$ cat src/rtl/uart_rx_if.sv
// uart_rx_if: byte handshake between the UART receiver and its consumer.
//   o_valid  receiver -> consumer  holding register holds an unread byte
//   o_data   receiver -> consumer  received byte, stable while o_valid=1
//   i_ready  consumer -> receiver  consumer takes o_data this cycle
// master = receiver side, slave = consumer side.
interface uart_rx_if;
  logic       o_valid;
  logic [7:0] o_data;
  logic       i_ready;

  modport master (output o_valid, output o_data, input i_ready);
  modport slave  (input o_valid, input o_data, output i_ready);
endinterface

$ cat src/rtl/uart_rx.sv
// uart_rx: 8N1 serial receiver with a one-entry holding register.
//   clk, rst   clock, synchronous active-high reset
//   rx         serial input (async, idle high)
//   bus        uart_rx_if.master: o_valid/o_data out, i_ready in
//   frame_err  1-cycle pulse, stop bit sampled low
//   overrun    1-cycle pulse, good byte dropped because holding reg full
//   busy       high whenever the receiver is not idle
module uart_rx #(
  parameter int CLK_DIV = 2
) (
  input  logic      clk,
  input  logic      rst,
  input  logic      rx,
  uart_rx_if.master bus,
  output logic      frame_err,
  output logic      overrun,
  output logic      busy
);
  localparam int HALF = CLK_DIV / 2;
  localparam int CW   = $clog2(CLK_DIV) + 1;
  localparam logic [CW-1:0] HALF_END = CW'(HALF - 1);
  localparam logic [CW-1:0] BIT_END  = CW'(CLK_DIV - 1);

  typedef enum logic [2:0] {IDLE, START, DATA, STOP, BRK} state_t;

  state_t        state;
  logic          rx_m, rx_s;
  logic [CW-1:0] divcnt;
  logic [2:0]    bitcnt;
  logic [7:0]    shreg;

  // Two-flop synchroniser; resets to the idle (high) level so a reset
  // never looks like a start bit.
  always_ff @(posedge clk) begin
    if (rst) begin
      rx_m <= 1'b1;
      rx_s <= 1'b1;
    end else begin
      rx_m <= rx;
      rx_s <= rx_m;
    end
  end

  always_ff @(posedge clk) begin
    if (rst) begin
      state       <= IDLE;
      divcnt      <= '0;
      bitcnt      <= '0;
      shreg       <= '0;
      bus.o_valid <= 1'b0;
      bus.o_data  <= '0;
      frame_err   <= 1'b0;
      overrun     <= 1'b0;
      busy        <= 1'b0;
    end else begin
      frame_err <= 1'b0;
      overrun   <= 1'b0;
      // Drain; a delivery below in the same cycle overrides this.
      if (bus.o_valid && bus.i_ready) bus.o_valid <= 1'b0;

      case (state)
        IDLE: begin
          if (!rx_s) begin
            state  <= START;
            divcnt <= '0;
            busy   <= 1'b1;
          end
        end
        START: begin
          if (divcnt == HALF_END) begin
            divcnt <= '0;
            if (rx_s) begin
              // Line went back high before mid start bit: glitch.
              state <= IDLE;
              busy  <= 1'b0;
            end else begin
              state  <= DATA;
              bitcnt <= '0;
            end
          end else begin
            divcnt <= divcnt + CW'(1);
          end
        end
        DATA: begin
          if (divcnt == BIT_END) begin
            divcnt <= '0;
            shreg  <= {rx_s, shreg[7:1]};
            bitcnt <= bitcnt + 3'd1;
            if (bitcnt == 3'd7) state <= STOP;
          end else begin
            divcnt <= divcnt + CW'(1);
          end
        end
        STOP: begin
          if (divcnt == BIT_END) begin
            divcnt <= '0;
            if (rx_s) begin
              state <= IDLE;
              busy  <= 1'b0;
              if (!bus.o_valid || bus.i_ready) begin
                bus.o_data  <= shreg;
                bus.o_valid <= 1'b1;
              end else begin
                overrun <= 1'b1;
              end
            end else begin
              state     <= BRK;
              frame_err <= 1'b1;
            end
          end else begin
            divcnt <= divcnt + CW'(1);
          end
        end
        BRK: begin
          // Wait out a held-low line so it reports a single frame error.
          if (rx_s) begin
            state <= IDLE;
            busy  <= 1'b0;
          end
        end
        default: begin
          state <= IDLE;
          busy  <= 1'b0;
        end
      endcase
    end
  end
endmodule

$ cat src/flat_wrapper.sv
// flat-port wrapper written by rule: the top's interface ports become plain ports
module uart_rx_flat 
#(
  parameter int CLK_DIV = 2
)
  (clk, rst, rx, frame_err, overrun, busy, bus_o_valid, bus_o_data, bus_i_ready);
  uart_rx_if bus_i ();
  input  logic clk;
  input  logic rst;
  input  logic rx;
  output logic frame_err;
  output logic overrun;
  output logic busy;
  output wire logic [$bits(bus_i.o_valid)-1:0] bus_o_valid;
  output wire logic [$bits(bus_i.o_data)-1:0] bus_o_data;
  input wire logic [$bits(bus_i.i_ready)-1:0] bus_i_ready;
  assign bus_o_valid = bus_i.o_valid;
  assign bus_o_data = bus_i.o_data;
  assign bus_i.i_ready = bus_i_ready;
  uart_rx #(.CLK_DIV(CLK_DIV)) u_core (.clk(clk), .rst(rst), .rx(rx), .bus(bus_i), .frame_err(frame_err), .overrun(overrun), .busy(busy));
endmodule
$ cat config.mk
export PLATFORM = ihp-sg13g2
export DESIGN_NAME = uart_rx_flat
export DESIGN_NICKNAME = d
export VERILOG_FILES = /design/src/rtl/uart_rx_if.sv /design/src/rtl/uart_rx.sv /design/src/flat_wrapper.sv
export SDC_FILE = /design/constraint.sdc
export NUM_CORES = 1
export LEC_CHECK = 0
export ABC_AREA = 1
export BUFFER_PORTS_ARGS = -buffer_cell sg13g2_buf_2
export CORE_MARGIN = 20
export CORE_UTILIZATION = 50
export DETAILED_ROUTE_END_ITERATION = 8
export GPL_ROUTABILITY_DRIVEN = 0
export PLACE_DENSITY = 0.75
export SETUP_SLACK_MARGIN = 0.2
export SYNTH_ARGS = -nofsm -noshare
export SYNTH_HDL_FRONTEND = slang
export SYNTH_SLANG_ARGS = --single-unit
export TNS_END_PERCENT = 100
$ cat constraint.sdc
create_clock -name clk -period 3.45 [get_ports clk]
set_clock_uncertainty 0.15 [all_clocks]
set_input_delay 0.1725 -clock clk [delete_from_list [all_inputs] [get_ports clk]]
set_output_delay 0.1725 -clock clk [all_outputs]
set_load 0.005 [all_outputs]
== After elaboration in Yosys (flattened, before gate mapping) ==
Cells that the tools add are included.
Storage, ports and cells
  flip-flop bits (word level): 30
  latch bits: 0
  RAM bits: 0
  bits in read-only memories: 0
  input port bits: 4
  output and inout bits: 12
  word-level logic and storage cells: 75
  memories kept: 0
Cells by class
  add/subtract/negate cells: 2
  multiply operators: 0
  divide/modulo/power cells: 0
  magnitude comparators: 0
  equality and inequality tests: 13
  shifts and indexed selects: 0
  mux-type cells: 29
  bitwise operators: 4
  reduce and logical (&&, ||, !) cells: 16
Operator list (count)
  2-to-1 mux 3 bit: 10
  case mux 3 bit (5 select lines): 1
  AND reduction 4 bit: 3
  2-to-1 mux 1 bit: 11
  != test 2 x 1 -> 1 bit (second input constant): 5
  2-to-1 mux 2 bit: 4
  == test 3 x 2 -> 1 bit (second input constant): 2
  == test 3 bit (second input constant): 2
  case mux 2 bit (3 select lines): 1
  case mux 3 bit (2 select lines): 1
  AND reduction 6 bit: 1
  case mux 1 bit (5 select lines): 1
  != test 2 bit (second input constant): 2
  inverter 1 bit: 4
  AND reduction 2 bit: 2
  OR reduction 4 bit: 1
  adder 3 x 1 -> 3 bit (second input constant): 1
  == test 3 x 1 -> 1 bit (second input constant): 1
  logical NOT 3 bit: 1
  nonzero test 3 bit: 1
  OR reduction 3 bit: 1
  adder 2 x 1 -> 2 bit (second input constant): 1
  == test 2 x 1 -> 1 bit (second input constant): 1
  logical NOT 2 bit: 1
  5 further kinds: 5

== Depth between registers and ports, before layout ==
Gate-level depths: netlist (run 1).
  depth after elaboration: 6
  depth in mapped cells: 9
  depth with buffers taken out: 9

== Worst setup path after synthesis (run 1) ==
Ideal clock, no wire load.
  kind: register to register
  from: register u_core.state[0]
  to: register u_core.bus.o_data[3] (netlist name)
  setup time: 0.122 ns
  arrival: 0.841 ns
  data required time: 3.178 ns
  path slack: 2.337 ns
  cell stages (with the launch flop): 9
  buffers on the path: 1
  clock period less this slack: 1.113 ns
  path through: dfrbpq_1 inv_4 nor2_2 nand2_2 nor3_2 nand2_2 buf_8 o21ai_1 a21oi_1
Between the ends
  word-level cells in the longest chain between the ends: 2
RTL lines
  start: declaration: line uart_rx.sv:26  | state_t state;
  start signal: assignment: line uart_rx.sv:46  | state <= IDLE;
  start signal: assignment: line uart_rx.sv:64  | state <= START;
  start signal: assignment: line uart_rx.sv:74  | state <= IDLE;
  == test 3 x 2 -> 1 bit: line uart_rx.sv:61  | case (state)
  AND reduction 4 bit (no line)
No other way between the ends.
A chain may end at the register's enable or synchronous reset.

== Final worst setup path (run 1) ==
  from: register u_core.divcnt[0]
  to: register u_core.shreg[5]
Between the ends
  word-level cells in the longest chain between the ends: 2
RTL lines
  start: declaration: line uart_rx.sv:28  | logic [CW-1:0] divcnt;
  start signal: assignment: line uart_rx.sv:81  | divcnt <= divcnt + CW'(1);
  start signal: assignment: line uart_rx.sv:91  | divcnt <= divcnt + CW'(1);
  start signal: assignment: line uart_rx.sv:111  | divcnt <= divcnt + CW'(1);
  == test 2 x 1 -> 1 bit: line uart_rx.sv:85  | if (divcnt == BIT_END) begin
  AND reduction 2 bit (no line)
  end signal: assignment: line uart_rx.sv:87  | shreg <= {rx_s, shreg[7:1]};
  end: declaration: line uart_rx.sv:30  | logic [7:0] shreg;
No other way between the ends.

==> reports/qor.txt, run 1 <==
Worst reg2reg path depth = 7
Internal power = 656 uW
Hold_sp = bus_i_ready
Pre-CTS WS = 2.16 ns
Setup violations, final = 0
CTS tree = built
Post-cts sizing count = 0
Final hold viol count = 0
Setup ws final = 2.12 ns
DRT Wirelength = 4010 um
Nets@finish = 235
Post-CTS setup buffer count = 0
Relative slew slack = 92.7%
Drt wl/cell = 17.4 um
Post-Layout Inst Area = 0.00316 mm2
Mapped Area = 0.00264 mm2
TAP cells = 0
Lkg Pwr = 123 nW
Hold-fix buffers, CTS = 2
Startpoint types = register
Status = finished clean
Yosys reg bits = 30
Switching share of power = 22.8%
DRT Pass-1 Iters = 4
Crit path kind = reg2reg
Share of cells above drive strength 1 = 14.7%
Syn. warnings = 1
Post-DRT Antenna Nets = 0
Vias in the first global route = 1234
Reg2Reg Launch Point = u_core.divcnt[0]
Commonest cells after routing, fill and taps aside = 30 x inv_1, 30 x dfrbpq_1, 30 x tiehi
Gr usage total = 5.04%
IO Count = 16
Hold WS = 0.0433 ns
Clk buf depth = 2
Overall die height = 113 um
Vias = 1166
Core Area = 0.00490 mm2
Vias/cell = 5.05
Layout area overhead = 19.7%
Post-synthesis sequential area ratio = 55.7%
Setup tns final = 0 ns
Worst-path clk slew = 0.04 ns
Port Buffer Count = 15
Largest net degree at the start of global routing = 9
Die Wd = 113 um
Minimum clock period = 1.33 ns
Initial antenna violation count = 0
Overflow after GRT = 0
CTS Buf Count = 9
First-pass GRT wire length = 6800 um
Worst Hold Class = in2reg
Synth unique cells = 21
Crit share post-route = 38.7%
PD cells = 269 mW/mm2
Comb power frac = 17.6%
Min-Delay Path Depth = 3
VDD IR max = 2.56 mV
Starting Density = 53.8%
CP Max Fanout = 8
Critical path launch point = u_core.divcnt[0]
Slew Limit Fails = 0
Critical Path End Type = register
DP Area = 0.00298 mm2
Num rows = 18
Reg power frac = 61.6%
Required @ worst endpoint = 3.39 ns
Clock sink count = 30
Die Area = 0.0127 mm2
Root buf cell = buf_4
Final HPWL DP = 3100 um
Max_cap viols = 0
Sw Pwr = 194 uW
Residual DRC count = 0
Clock Power Share = 20.8%
Filler cells = 254
DR iter-0 viols = 63
Worst slew pin tran = 0.183 ns
Fmax = 0.750 GHz
Diodes inserted = 0
Clock latency on the worst-skew pair = 0.22 ns
CP Data Arrival Time = 1.28 ns
Pins over their fanout limit = 0
Syn_area_per_cell = 15.4 um2
Post-Synthesis Cells = 171
H-tree depth = 3
RSZ-0062 raised after global routing = no
## metrics by stage
step	instances	utilization, %	total power, mW
3_5_place_dp	218	60.9	0.672
6_report	231	64.4	0.850
3_3_place_gp	218	60.9	0.667
2_1_floorplan	200	-	0.637
5_1_grt	231	64.4	0.893
4_1_cts	231	64.4	0.853
## worst paths after layout
path              slack, ns               to
setup / recovery       2.12  u_core.shreg[5]
hold / removal         0.04   u_core.overrun
setup reg to reg       2.12  u_core.shreg[5]
hold reg to reg        0.12      u_core.rx_s
## Yosys cell counts
cell	n	area share (%)
dfrbpq_1	30	56
inv_1	28	5.8
a21oi_1	23	7.9
nand2_1	20	5.5
o21ai_1	20	6.9
nand3_1	10	3.4
nor2_1	10	2.8
nand2b_1	6	2.1
nor2b_1	5	1.7
nand2_2	4	1.7
buf_1	2	0.55
nor2_2	2	0.83
nor3_1	2	0.69
nor3_2	2	1.2
buf_4	1	0.55
buf_8	1	0.89
inv_2	1	0.28
inv_4	1	0.41
nand4_1	1	0.41
nor4_1	1	0.41
tiehi	1	0.28
## worst max-delay path, stage by stage, from the launching register on
cell,delay [ns]
dfrbpq_1,0.22
nand2_1,0.16
inv_1,0.11
nand2_2,0.10
buf_1,0.15
buf_1,0.16
o21ai_1,0.11
a21oi_1,0.05
## state kept, by name, indices dropped and copies added, names as in the netlist
name and count:
u_core.bus.o_data 8, u_core.bus.o_valid 1, u_core.frame_err 1, u_core.state 3
u_core.overrun 1, u_core.bitcnt 3, u_core.busy 1, u_core.divcnt 2
u_core.shreg 8, u_core.rx_m 1, u_core.rx_s 1
## area by class of cell
type                    count  area [um2]  share of cell area [%]
repair buffers             24         220                    6.96
clock inverters             2        10.9                   0.345
inverters                  30         171                    5.41
clock buffers               9         131                    4.14
flip-flops and latches     30        1470                    46.6
multi-input cells         106         936                    29.7
tie cells                  30         218                    6.90
## power by group through the flow
stage / Combinational [mW] / Sequential [mW] / Clock, mW
after global routing: 0.172 / 0.525 / 0.196
after floorplan: 0.112 / 0.524 / 0
after global placement: 0.140 / 0.527 / 0
after CTS: 0.147 / 0.523 / 0.182
final: 0.150 / 0.523 / 0.177
after detailed placement: 0.144 / 0.528 / 0
## layer usage
metal,global-route usage (%),wire length [um]
Metal2,13.3,2120
Metal3,7.59,1790
Metal4,0,99
Metal5,0,0
## cell families (layout without fill, tap and decap cells)
group                  after synthesis  after routing  synth area share [%]
AND/OR/NAND/NOR                     63             63                  20.7
buffers and inverters               34             65                  8.47
other                                1             30                 0.275
flip-flops                          30             30                  55.7
AO/OA/AOI/OAI                       43             43                  14.8
(Power assumes the default switching activity.)
==> inputs of run 2 (changes only) <==
Settings changed: PLACE_DENSITY 0.75 to 0.77.
Clock period 3.45 ns to 1.1 ns, I/O delays scaled along.
==> reports/qor.txt, run 2 (synthesized netlist as in run 1, its figures left out) <==
Clock sink count = 30
CTS Buf Count = 9
Port Buffer Count = 15
Final HPWL DP = 3230 um
Clock latency on the worst-skew pair = 0.22 ns
CP Max Fanout = 6
Metal3 WL = 2080 um
Starting Density = 53.8%
Vias = 1540
Root buf cell = buf_4
Gr usage total = 6.19%
Post-DRT Antenna Nets = 0
Worst Hold Class = in2reg
Core Area = 0.00490 mm2
Status = complete, but fails checks
WL Metal2 = 3040 um
IO Count = 16
Biggest regs = u_core.bus.o_data (8), u_core.shreg (8)
Final hold viol count = 2
Diodes inserted = 0
Die Area = 0.0127 mm2
Fmax = 0.827 GHz
First-pass GRT wire length = 8420 um
Worst-path clk slew = 0.04 ns
Slew Limit Fails = 0
Initial antenna violation count = 0
Relative slew slack = 91.4%
Required @ worst endpoint = 1.04 ns
Filler cells = 188
H-tree depth = 3
Critical Path End Type = register
Hold WS = -0.0572 ns
CP Data Arrival Time = 1.15 ns
RSZ-0062 raised after global routing = yes
Setup ws final = -0.109 ns
Critical path launch point = u_core.state[2]
Crit share post-route = 110%
Max_cap viols = 0
Layout area overhead = 42.3%
Commonest cells after routing, fill and taps aside = 41 x buf_1, 30 x tiehi, 26 x dfrbpq_1
Worst slew pin tran = 0.216 ns
VDD IR max = 11.3 mV
Lkg Pwr = 100 nW
Vias/cell = 5.52
WL Metal4 = 628 um
DRT Pass-1 Iters = 4
Vias in the first global route = 1355
Worst-path cell chain = buf_1 > nor3_2 > nand2_2 > buf_1 > nand3_1 > nor2_2 > nand2b_1 > nor2b_2
Nets@finish = 278
Failing checks = hold timing, setup timing
Pins over their fanout limit = 0
Clk buf depth = 2
Setup violations, final = 24
CTS tree = built
Minimum clock period = 1.21 ns
Largest net degree at the start of global routing = 9
Slowest CP cell = dfrbpq_2
Overall die height = 113 um
Commonest non-fill, non-tap cell in the layout = buf_1
DRT Wirelength = 5750 um
Crit path kind = reg2reg
Critical path's largest stage delay = 0.22 ns
Drt wl/cell = 20.6 um
Residual DRC count = 0
Most frequent CP cell = buf_1
TAP cells = 0
Reg2Reg Launch Point = u_core.state[2]
Hold_sp = bus_i_ready
Utilization after layout = 76.6%
Overflow after GRT = 0
Die Wd = 113 um
Share of cells above drive strength 1 = 31.2%
DR iter-0 viols = 113
Startpoint types = register
Num rows = 18
Placed cell count = 223
PD cells = 835 mW/mm2
Hold-fix buffers, CTS = 2
Final Non-Filler Cells = 279
==> run 2: changes by cell type in the layout (fill, tap and decap cells not counted), moves of 9 or more <==
cell	previous run	this run
a21oi_1	23	14
buf_2	15	24
a21oi_2	0	9
nand2_1	20	10
buf_1	7	41
nand2_2	4	14
==> run 2: area by class of cell <==
| cell class | instances | area (um2) | area share, % |
|---|---|---|---|
| clock buffers | 14 | 167 | 4.45 |
| tie cells | 30 | 218 | 5.80 |
| inverters | 30 | 183 | 4.88 |
| repair buffers | 67 | 621 | 16.5 |
| multi-input cells | 106 | 1080 | 28.7 |
| flip-flops and latches | 30 | 1480 | 39.4 |
| clock inverters | 2 | 10.9 | 0.290 |
==> run 2: final timing paths <==
path                           to  slack [ns]  depth (start not counted)
hold reg to reg       u_core.rx_s        0.13                          1
hold / removal     u_core.overrun       -0.06                          3
setup reg to reg  u_core.state[0]       -0.11                          8
setup / recovery  u_core.state[0]       -0.11                          8
==> run 2: metrics by stage <==
stage	hold WS, ns	setup TNS [ns]	total power, mW	worst slack, ns	area, um2
CTS	-0.0670	-0.0781	2.91	-0.0214	3570
finish	-0.0572	-1.54	3.13	-0.109	3750
detailed placement	0.0677	-0.141	2.15	-0.0630	3090
global route	-0.0567	-2.90	3.27	-0.160	3750
global placement	0.0674	-0.0233	2.13	-0.0233	3090
floorplan	-0.0423	0	2.02	0.0156	2900
==> run 2: power by group <==
group / switching (mW) / internal (mW)
combinational: 0.494 / 0.353
clock: 0.290 / 0.355
sequential: 0.0505 / 1.59
total: 0.834 / 2.30
==> run 2: what timing repair did <==
action | in CTS | in global routing
gates resized for setup | 18 | 20
setup buffers | 22 | 16
pin swaps | 14 | 20
hold endpoints to repair | 9 | 2
setup endpoints to repair | 27 | 28
==> run 2: worst max-delay path, delay by kind of cell (launching register included) <==
family / cells / cell delay (ns)
buf+inv: 2 / 0.19
flops: 1 / 0.22
simple gates: 6 / 0.53
==> run 2: layer usage <==
metal   track usage (%)  vias to the layer above  part of all wire [%]
Metal1                -                      753                     -
Metal2             17.8                      669                    53
Metal3             8.22                      116                    36
Metal4                0                        2                    11
Metal5                0                        -                  0.21
==> inputs of run 3 (changes only) <==
Settings changed: PLACE_DENSITY 0.77 to unset, PLACE_DENSITY_LB_ADDON set to 0.12.
==> reports/qor.txt, run 3 (synthesized netlist as in run 1, its figures left out) <==
R2R Setup Slk = -0.07 ns
Startpoint types = register
Final Power = 3.07 mW
Num rows = 18
Relative slew slack = 92.2%
Clock latency on the worst-skew pair = 0.22 ns
Die Area = 0.0127 mm2
Clock sink count = 30
CTS Buf Count = 9
Internal power = 2.29 mW
Setup tns final = -0.832 ns
Final hold viol count = 2
DP Area = 0.00310 mm2
Overall die height = 113 um
DR iter-0 viols = 86
Crit share post-route = 107%
Reg2Reg Launch Point = u_core.state[0]
IO Count = 16
Reg power frac = 53.6%
Worst-path clk slew = 0.04 ns
Drt wl/cell = 18.5 um
Pins over their fanout limit = 0
Critical path launch point = u_core.state[0]
Sw Pwr = 777 uW
VDD IR max = 9.79 mV
Nets@finish = 274
Fmax = 0.851 GHz
Lkg Pwr = 98.9 nW
Biggest regs = u_core.bus.o_data (8), u_core.shreg (8)
Vias in the first global route = 1353
Placed cell count = 224
Status = complete, but fails checks
Worst slew pin tran = 0.196 ns
Comb power frac = 25.7%
RSZ-0062 raised after global routing = yes
Initial antenna violation count = 0
Minimum clock period = 1.17 ns
Post-Layout Inst Area = 0.00374 mm2
Utilization after layout = 76.3%
Share of cells above drive strength 1 = 28.4%
Die Wd = 113 um
Layout area overhead = 41.8%
TAP cells = 0
H-tree depth = 3
Final HPWL DP = 3090 um
Reg2reg end = u_core.busy
Worst Hold Class = in2reg
Failing checks = hold timing, setup timing
Residual DRC count = 0
Post-DRT Antenna Nets = 0
CP Data Arrival Time = 1.11 ns
Vias = 1405
Port Buffer Count = 15
Vias/cell = 5.11
Setup violations, final = 21
Hold-fix buffers, CTS = 3
Area of the multi-input gates = 0.00106 mm2
Worst reg2reg path depth = 11
Slew Limit Fails = 0
Critical path endpoint = u_core.busy
Gr usage total = 5.47%
Root buf cell = buf_4
PD cells = 822 mW/mm2
Pre-CTS WS = -0.0261 ns
First-pass GRT wire length = 7490 um
Starting Density = 53.8%
Crit path kind = reg2reg
Required @ worst endpoint = 1.04 ns
Final Non-Filler Cells = 275
Critical Path End Type = register
FF+latch area = 0.00148 mm2
DRT Pass-1 Iters = 4
Hold WS = -0.0420 ns
Largest net degree at the start of global routing = 9
Switching share of power = 25.3%
Max_cap viols = 0
CTS tree = built
CP Max Fanout = 3
Clk buf depth = 2
Diodes inserted = 0
Overflow after GRT = 0
Filler cells = 207
DRT Wirelength = 5100 um
Clock Power Share = 20.7%
Setup ws final = -0.0748 ns
Core Area = 0.00490 mm2
Commonest non-fill, non-tap cell in the layout = buf_1
Commonest cells after routing, fill and taps aside = 38 x buf_1, 30 x tiehi, 28 x inv_1
-- run 3: cell types whose count changed in the layout (fill, tap and decap cells not counted), sizes merged --
cell         change
dlygate4sd3      +1
buf              -5
-- run 3: layout make-up --
class                      count  share of cell area, %
tie                           30                   5.83
sequential                    30                   39.5
clock buffer                  14                   4.47
inverter                      30                   4.76
clock inverter                 2                  0.291
timing repair buffer          63                   16.9
multi-input combinational    106                   28.3
-- run 3: worst min path at each step --
stage | startpoint | cells after the start | slack [ns] | end
detailed placement | rx | 2 | 0.07 | u_core.rx_m
finish | bus_i_ready | 3 | -0.04 | u_core.overrun
CTS | bus_i_ready | 3 | -0.07 | u_core.overrun
global placement | rx | 2 | 0.07 | u_core.rx_m
global route | bus_i_ready | 3 | -0.06 | u_core.overrun
floorplan | rst | 1 | -0.04 | u_core.state[2]
-- run 3: per-layer routing --
metal | GRT usage [%] | wire length [um]
Metal3 | 8.77 | 2100
Metal2 | 13.7 | 2670
Metal4 | 0 | 310
Metal5 | 0 | 24
-- run 3: timing repair --
action / in CTS / in global routing
endpoints found under the hold margin: 9 / 2
setup endpoints to repair: 27 / 28
cloned: 0 / 0
gates resized for setup: 9 / 20
setup buffers: 19 / 13
pin swaps: 11 / 17
-- run 3: worst max-delay path, cell delays in order, from the launching register on --
cell and delay [ns]:
dfrbpq_2 0.22, inv_4 0.03, nor2_2 0.09, buf_1 0.09, buf_2 0.09, buf_1 0.07
nand2_1 0.07, nand2_2 0.05, nor2b_2 0.04, nand2_2 0.04, nand2_2 0.05, a21oi_2 0.06
-- run 3: power by group through the flow --
| stage | clock network, mW | logic (mW) | registers (mW) |
|---|---|---|---|
| floorplan | 0 | 0.365 | 1.65 |
| CTS | 0.649 | 0.578 | 1.64 |
| finish | 0.635 | 0.788 | 1.65 |
| global placement | 0 | 0.473 | 1.66 |
| detailed placement | 0 | 0.475 | 1.66 |
| global route | 0.705 | 0.861 | 1.65 |
